`src/rtl/ips2l_pcie_dma_tx_arb.sv`:
```
// Packet-level round-robin arbiter merging CplD/MRd/MWr TX streams into the PCIe core
// AXI-Stream port, with a 2-entry output skid buffer and per-source TLP counters.

module ips2l_pcie_dma_tx_arb_cnt #(
  parameter int CNT_WIDTH = 16
) (
  input  logic                 clk,
  input  logic                 rst,
  input  logic                 clr,
  input  logic                 inc,
  output logic [CNT_WIDTH-1:0] cnt
);
  // Clear beats a coincident increment.
  always_ff @(posedge clk or posedge rst) begin
    if (rst)      cnt <= '0;
    else if (clr) cnt <= '0;
    else if (inc) cnt <= cnt + 1'b1;
  end
endmodule

module ips2l_pcie_dma_tx_arb #(
  parameter int DATA_WIDTH = 128,
  parameter int CNT_WIDTH  = 16
) (
  input  logic                  clk,
  input  logic                  rst,
  input  logic                  i_axis_slave0_tvld,
  input  logic [DATA_WIDTH-1:0] i_axis_slave0_tdata,
  input  logic                  i_axis_slave0_tlast,
  input  logic                  i_axis_slave0_tuser,
  output logic                  o_axis_slave0_trdy,
  input  logic                  i_axis_slave1_tvld,
  input  logic [DATA_WIDTH-1:0] i_axis_slave1_tdata,
  input  logic                  i_axis_slave1_tlast,
  input  logic                  i_axis_slave1_tuser,
  output logic                  o_axis_slave1_trdy,
  input  logic                  i_axis_slave2_tvld,
  input  logic [DATA_WIDTH-1:0] i_axis_slave2_tdata,
  input  logic                  i_axis_slave2_tlast,
  input  logic                  i_axis_slave2_tuser,
  output logic                  o_axis_slave2_trdy,
  output logic                  o_axis_master_tvld,
  output logic [DATA_WIDTH-1:0] o_axis_master_tdata,
  output logic                  o_axis_master_tlast,
  output logic                  o_axis_master_tuser,
  input  logic                  i_axis_master_trdy,
  input  logic                  i_tx_restart,
  output logic [1:0]            o_grant,
  output logic                  o_busy,
  output logic [CNT_WIDTH-1:0]  o_tlp_cnt0,
  output logic [CNT_WIDTH-1:0]  o_tlp_cnt1,
  output logic [CNT_WIDTH-1:0]  o_tlp_cnt2
);
  localparam int NUM_SRC = 3;
  localparam int EW      = DATA_WIDTH + 2;

  typedef enum logic {IDLE, BUSY} state_t;

  logic [NUM_SRC-1:0]                 src_vld, src_last, src_user, src_trdy;
  logic [NUM_SRC-1:0][DATA_WIDTH-1:0] src_data;
  logic [NUM_SRC-1:0][CNT_WIDTH-1:0]  tlp_cnt;

  assign src_vld  = {i_axis_slave2_tvld,  i_axis_slave1_tvld,  i_axis_slave0_tvld};
  assign src_last = {i_axis_slave2_tlast, i_axis_slave1_tlast, i_axis_slave0_tlast};
  assign src_user = {i_axis_slave2_tuser, i_axis_slave1_tuser, i_axis_slave0_tuser};
  assign src_data = {i_axis_slave2_tdata, i_axis_slave1_tdata, i_axis_slave0_tdata};

  state_t     state_q, state_d;
  logic [1:0] grant_q, grant_d, last_q, last_d;
  logic [1:0] rr_idx, winner;
  logic       found;
  logic       room_q, accept, tlp_done, push, pop;

  assign o_busy   = (state_q == BUSY);
  assign o_grant  = grant_q;
  assign accept   = o_busy && room_q && src_vld[grant_q];
  assign tlp_done = accept && src_last[grant_q];

  always_comb begin
    for (int n = 0; n < NUM_SRC; n++)
      src_trdy[n] = o_busy && room_q && (grant_q == 2'(n));
  end

  assign o_axis_slave0_trdy = src_trdy[0];
  assign o_axis_slave1_trdy = src_trdy[1];
  assign o_axis_slave2_trdy = src_trdy[2];

  // Round-robin search starting one past the previous owner.
  always_comb begin
    rr_idx = (last_q == 2'd2) ? 2'd0 : last_q + 2'd1;
    winner = rr_idx;
    found  = 1'b0;
    for (int k = 0; k < NUM_SRC; k++) begin
      if (!found && src_vld[rr_idx]) begin
        winner = rr_idx;
        found  = 1'b1;
      end
      rr_idx = (rr_idx == 2'd2) ? 2'd0 : rr_idx + 2'd1;
    end
  end

  always_comb begin
    state_d = state_q;
    grant_d = grant_q;
    last_d  = last_q;
    case (state_q)
      IDLE: if (|src_vld) begin
        state_d = BUSY;
        grant_d = winner;
        last_d  = winner;
      end
      BUSY: if (tlp_done) state_d = IDLE;
      default: state_d = IDLE;
    endcase
  end

  always_ff @(posedge clk or posedge rst) begin
    if (rst) begin
      state_q <= IDLE;
      grant_q <= 2'd0;
      last_q  <= 2'd2;
    end else begin
      state_q <= state_d;
      grant_q <= grant_d;
      last_q  <= last_d;
    end
  end

  // Skid buffer: {tlast, tuser, tdata}; room is registered from next occupancy
  logic [EW-1:0] mem [2];
  logic          wr_ptr, rd_ptr;
  logic [1:0]    cnt_q, cnt_d;
  logic [EW-1:0] head;

  assign push = accept;
  assign pop  = o_axis_master_tvld && i_axis_master_trdy;
  assign cnt_d = cnt_q + {1'b0, push} - {1'b0, pop};
  assign head  = mem[rd_ptr];

  assign o_axis_master_tvld  = (cnt_q != 2'd0);
  assign o_axis_master_tdata = o_axis_master_tvld ? head[DATA_WIDTH-1:0] : '0;
  assign o_axis_master_tuser = o_axis_master_tvld && head[DATA_WIDTH];
  assign o_axis_master_tlast = o_axis_master_tvld && head[DATA_WIDTH+1];

  always_ff @(posedge clk or posedge rst) begin
    if (rst) begin
      cnt_q  <= 2'd0;
      wr_ptr <= 1'b0;
      rd_ptr <= 1'b0;
      room_q <= 1'b1;
    end else begin
      assert (!(push && !pop && cnt_q == 2'd2));
      cnt_q  <= cnt_d;
      room_q <= (cnt_d != 2'd2);
      if (push) wr_ptr <= ~wr_ptr;
      if (pop)  rd_ptr <= ~rd_ptr;
    end
  end

  always_ff @(posedge clk) begin
    if (push) mem[wr_ptr] <= {src_last[grant_q], src_user[grant_q], src_data[grant_q]};
  end

  for (genvar n = 0; n < NUM_SRC; n++) begin : g_cnt
    ips2l_pcie_dma_tx_arb_cnt #(.CNT_WIDTH(CNT_WIDTH)) u_cnt (
      .clk (clk),
      .rst (rst),
      .clr (i_tx_restart),
      .inc (tlp_done && (grant_q == 2'(n))),
      .cnt (tlp_cnt[n])
    );
  end

  assign o_tlp_cnt0 = tlp_cnt[0];
  assign o_tlp_cnt1 = tlp_cnt[1];
  assign o_tlp_cnt2 = tlp_cnt[2];

endmodule

```
`config.mk`:
```
export PLATFORM = ihp-sg13g2
export DESIGN_NAME = ips2l_pcie_dma_tx_arb
export DESIGN_NICKNAME = d
export VERILOG_FILES = /design/src/rtl/ips2l_pcie_dma_tx_arb.sv
export SDC_FILE = /design/constraint.sdc
export NUM_CORES = 1
export LEC_CHECK = 0
export BUFFER_PORTS_ARGS = -buffer_cell sg13g2_buf_2
export CORE_AREA = 18 18 238 296
export DETAILED_ROUTE_END_ITERATION = 7
export DIE_AREA = 0 0 256 314
export PLACE_DENSITY = 0.81
export SYNTH_ARGS = -nofsm -noshare
export SYNTH_HDL_FRONTEND = slang
export SYNTH_SLANG_ARGS = --single-unit
```
`constraint.sdc`:
```
create_clock -name clk -period 1.8 [get_ports clk]
set_input_delay 0.36 -clock clk [delete_from_list [all_inputs] [get_ports clk]]
set_output_delay 0.36 -clock clk [all_outputs]
set_load 0.005 [all_outputs]
```
==> impl_summary.log <==
[metrics] status: completed
[metrics] final hold violation count: 0
[metrics] per-cell routed wire length: 27.2 µm
[metrics] global router's overall resource usage: 0.125
[metrics] post-synth design cell area: 31,700 µm²
[metrics] share of cells above drive strength 1: 0.235
[metrics] non-filler instance count after layout: 2,923
[metrics] # nets final: 3,321
[metrics] minimum period implied by the final worst setup slack: 1660 ps
[metrics] Post-Place Cells: 2,873
[metrics] vertical die dimension: 314 µm
[metrics] Clock Pin Slew Worst Setup and Hold Paths: 30 ps
[metrics] timing-limited maximum frequency: 603 MHz
[metrics] post-synthesis instance total: 1,953
[metrics] top_reg_cell synth: sg13g2_dfrbpq_1
[metrics] CP endpoint kind: output pin
[metrics] chip width: 256 µm
[metrics] number of remaining DRC errors: 0
[metrics] max-slew headroom at the worst pin: 0.875
[metrics] simple-gate portion of the synthesized area: 0.176
[metrics] worst clock skew: 6.93 ps
[metrics] clock tree from TritonCTS: done
[metrics] number of placement rows: 73
[metrics] pins over their slew limit: 0
[metrics] cell type with the highest aggregate area in the netlist: sg13g2_dfrbpq_1
[metrics] synth top area cells: sg13g2_dfrbpq_1 (49%), sg13g2_a21oi_1 (8.2%), sg13g2_mux2_1 (8.0%)
[metrics] root cell of the clock tree: sg13g2_buf_8
[metrics] Total Neg Setup Slack: 0 ps
[metrics] Syn Area/Cell: 16.2 µm²
[metrics] arrival time of data at the critical path endpoint: 1300 ps
[metrics] area of the multi-input gates: 13,900 µm²
[metrics] clock insertion delay at the later pin of the skew report: 310 ps
[metrics] IO buf count: 581
[metrics] critical register-to-register path startpoint: o_grant[1]$_DFFE_PP0P_
[metrics] power density over the cells: 801 nW/µm²
[metrics] area of the die: 80,400 µm²
[metrics] Remaining Overflow, GRT: 0
[metrics] Vias/cell: 5.75
[metrics] first-pass iteration count of the detailed router: 5
[metrics] terminus of the critical flop-to-flop path: mem[0][120]$_DFFE_PP_
[metrics] total of warnings raised by yosys: 1
[metrics] hold depth: 2
[metrics] antenna violations before repair: 0
[metrics] placer congestion estimate: 0.614
[metrics] highest-count cells in the layout ignoring fill and taps: sg13g2_buf_2 (615), sg13g2_dfrbpq_1 (317), sg13g2_a21oi_1 (285)
[metrics] detailed placement HPWL: 65,600 µm
[metrics] first-pass GRT wire length: 119,000 µm
[metrics] IR drop worst, VDD: 23.4 mV
[metrics] sink of the worst hold path: g_cnt[2].u_cnt.cnt[12]$_DFFE_PP0P_
[metrics] maximum net fanout on the critical path: 8
[metrics] Detailed Route Iter0 Violations: 928
[metrics] Total Routed Length: 79,400 µm
[metrics] flop-to-flop setup slack: 170 ps
[metrics] number of filler instances in the final layout: 2,918
[metrics] number of buffers added by the clock tree synthesis step: 49
[metrics] transition time of the tightest slew-check pin: 314 ps
[metrics] critical path class: reg -> out
[metrics] count of vias placed by the detailed router: 16,800
[metrics] synth unique cells: 33
[metrics] post-layout power: 32.9 mW
[metrics] number of buffers between clock root and the deepest sink: 3
[metrics] unrepaired setup endpoints after global routing: no
[metrics] kind of start point of the critical path: flop
[metrics] multiplexer share of the synthesized area: 0.0796
[metrics] top-area cell type share of the netlist area: 0.490
[metrics] main combinational cell family by area after synthesis: simple AND/OR/NAND/NOR gates
[metrics] cell depth of the worst flop-to-flop path: 10
[metrics] area taken by flip-flops and latches: 15,500 µm²
[metrics] number of endpoints failing setup at the final stage: 0
[metrics] IO Count: 582
[metrics] Well Taps: 0
[metrics] most common library cell in the layout ignoring fill and taps: sg13g2_buf_2
[metrics] pin count of the biggest net entering global routing: 9
[metrics] post-synthesis xor/xnor area fraction: 0.0128
[metrics] pins over their fanout limit: 0
[metrics] compound-cell area share of the yosys netlist: 0.171
[metrics] max-cap violation count: 0
[metrics] Clock H-tree levels: 3
[metrics] Core Region: 60,500 µm²
[metrics] ANT cells: 0
[metrics] sequential-to-total area share from yosys stat: 0.490
[metrics] number of antenna-violating nets in the routed design: 0
[metrics] register bit count reported by yosys: 317
[metrics] hold path startpoint: i_tx_restart
[metrics] Clock Sink Count: 317
[metrics] P&R area growth vs syn: 29.6%
[metrics] Final Core Density: 0.678
[metrics] leakage power: 1500 nW
[metrics] Hold WS: 234 ps
[metrics] via count of the first global-routing pass: 16,800
[metrics] quantity of hold-fixing buffers added after cts: 0
[metrics] required time of the worst setup path: 1440 ps
[metrics] path type of the worst min-delay path: in -> reg
[metrics] Starting Density: 0.523
[metrics] post-route clock period utilization: 0.921
[where the power goes]
group          switching [mW]  internal, mW
logic                    7.27          5.40
clock network            1.98          3.63
registers               0.976          13.6
[area by class of cell]
| type | count | area share |
|---|---|---|
| multi-input cells | 1415 | 0.339 |
| flip-flops and latches | 317 | 0.378 |
| clock buffers | 50 | 0.0500 |
| inverters | 20 | 0.00270 |
| tie cells | 260 | 0.0460 |
| repair buffers | 861 | 0.184 |
[logic make-up after synthesis]
logic type	count (synthesis)
AND/OR/NAND/NOR	678
AO/OA/AOI/OAI	570
buffers and inverters	220
flip-flops	317
multiplexers	139
other	1
XOR/XNOR	28
[state kept, by name, indices dropped and copies added, names as in the netlist]
name and flops:
mem 260, g_cnt.u_cnt.cnt 48, cnt_q 2, o_grant 2, last_q 1, o_busy 1, rd_ptr 1, room_q 1
wr_ptr 1
[through the flow]
| step | worst slack (ps) | instance area, µm² |
|---|---|---|
| finish | 142 | 41000 |
| global route | 2.99 | 41000 |
| CTS | 42.6 | 41000 |
| detailed placement | 100 | 39000 |
| global placement | 170 | 39000 |
| floorplan | 233 | 33600 |
[worst max-delay path: stages (launching register included)]
cell	delay (ps)
sg13g2_dfrbpq_1	180
sg13g2_buf_1	160
sg13g2_nand2b_1	130
sg13g2_buf_1	170
sg13g2_or2_1	210
sg13g2_inv_1	60
sg13g2_buf_2	80
[layer usage]
metal / wire (µm) / vias up / global-route usage / part of all wire
Metal5: 15 / - / 0 / 0.00019
Metal2: 41800 / 7713 / 0.313 / 0.53
Metal1: - / 8655 / - / -
Metal3: 34700 / 421 / 0.194 / 0.44
Metal4: 2890 / 4 / 0.00387 / 0.036
[worst max-delay path by stage]
| stage | endpoint | startpoint | slack [ps] | cells after the start |
|---|---|---|---|---|
| finish | o_axis_slave0_trdy | o_busy$_DFF_PP0_ | 140 | 6 |
| CTS | o_axis_master_tdata[26] | cnt_q[0]$_DFF_PP0_ | 40 | 6 |
| floorplan | cnt_q[0]$_DFF_PP0_ | rst | 230 | 1 |
| detailed placement | mem[0][100]$_DFFE_PP_ | i_axis_slave2_tvld | 100 | 11 |
| global placement | mem[1][54]$_DFFE_PP_ | i_axis_slave2_tvld | 170 | 9 |
| global route | o_axis_master_tdata[77] | rd_ptr$_DFFE_PP0P_ | 3 | 6 |
[Yosys cell counts, types with 3 or more instances]
cell type,count
sg13g2_nand3_1,17
sg13g2_xnor2_1,23
sg13g2_nand2b_1,131
sg13g2_mux2_1,139
sg13g2_nor2b_1,7
sg13g2_or3_1,16
sg13g2_buf_4,22
sg13g2_buf_2,40
sg13g2_or4_1,3
sg13g2_xor2_1,5
sg13g2_nor3_1,9
sg13g2_a22oi_1,131
sg13g2_nand4_1,13
sg13g2_dfrbpq_1,317
sg13g2_a21oi_1,285
sg13g2_buf_1,112
sg13g2_nor4_1,13
sg13g2_o21ai_1,152
sg13g2_nor2_1,171
sg13g2_nand3b_1,5
sg13g2_nand2_1,277
sg13g2_buf_8,26
sg13g2_nor4_2,4
sg13g2_and4_1,3
sg13g2_inv_1,19
[what timing repair did]
action | in CTS | in global routing
cloned | 0 | 0
endpoints found under the setup margin | 4 | 37
setup buffers | 0 | 0
resized for setup | 1 | 9
Note: power is estimated with default switching activity, not from simulation.
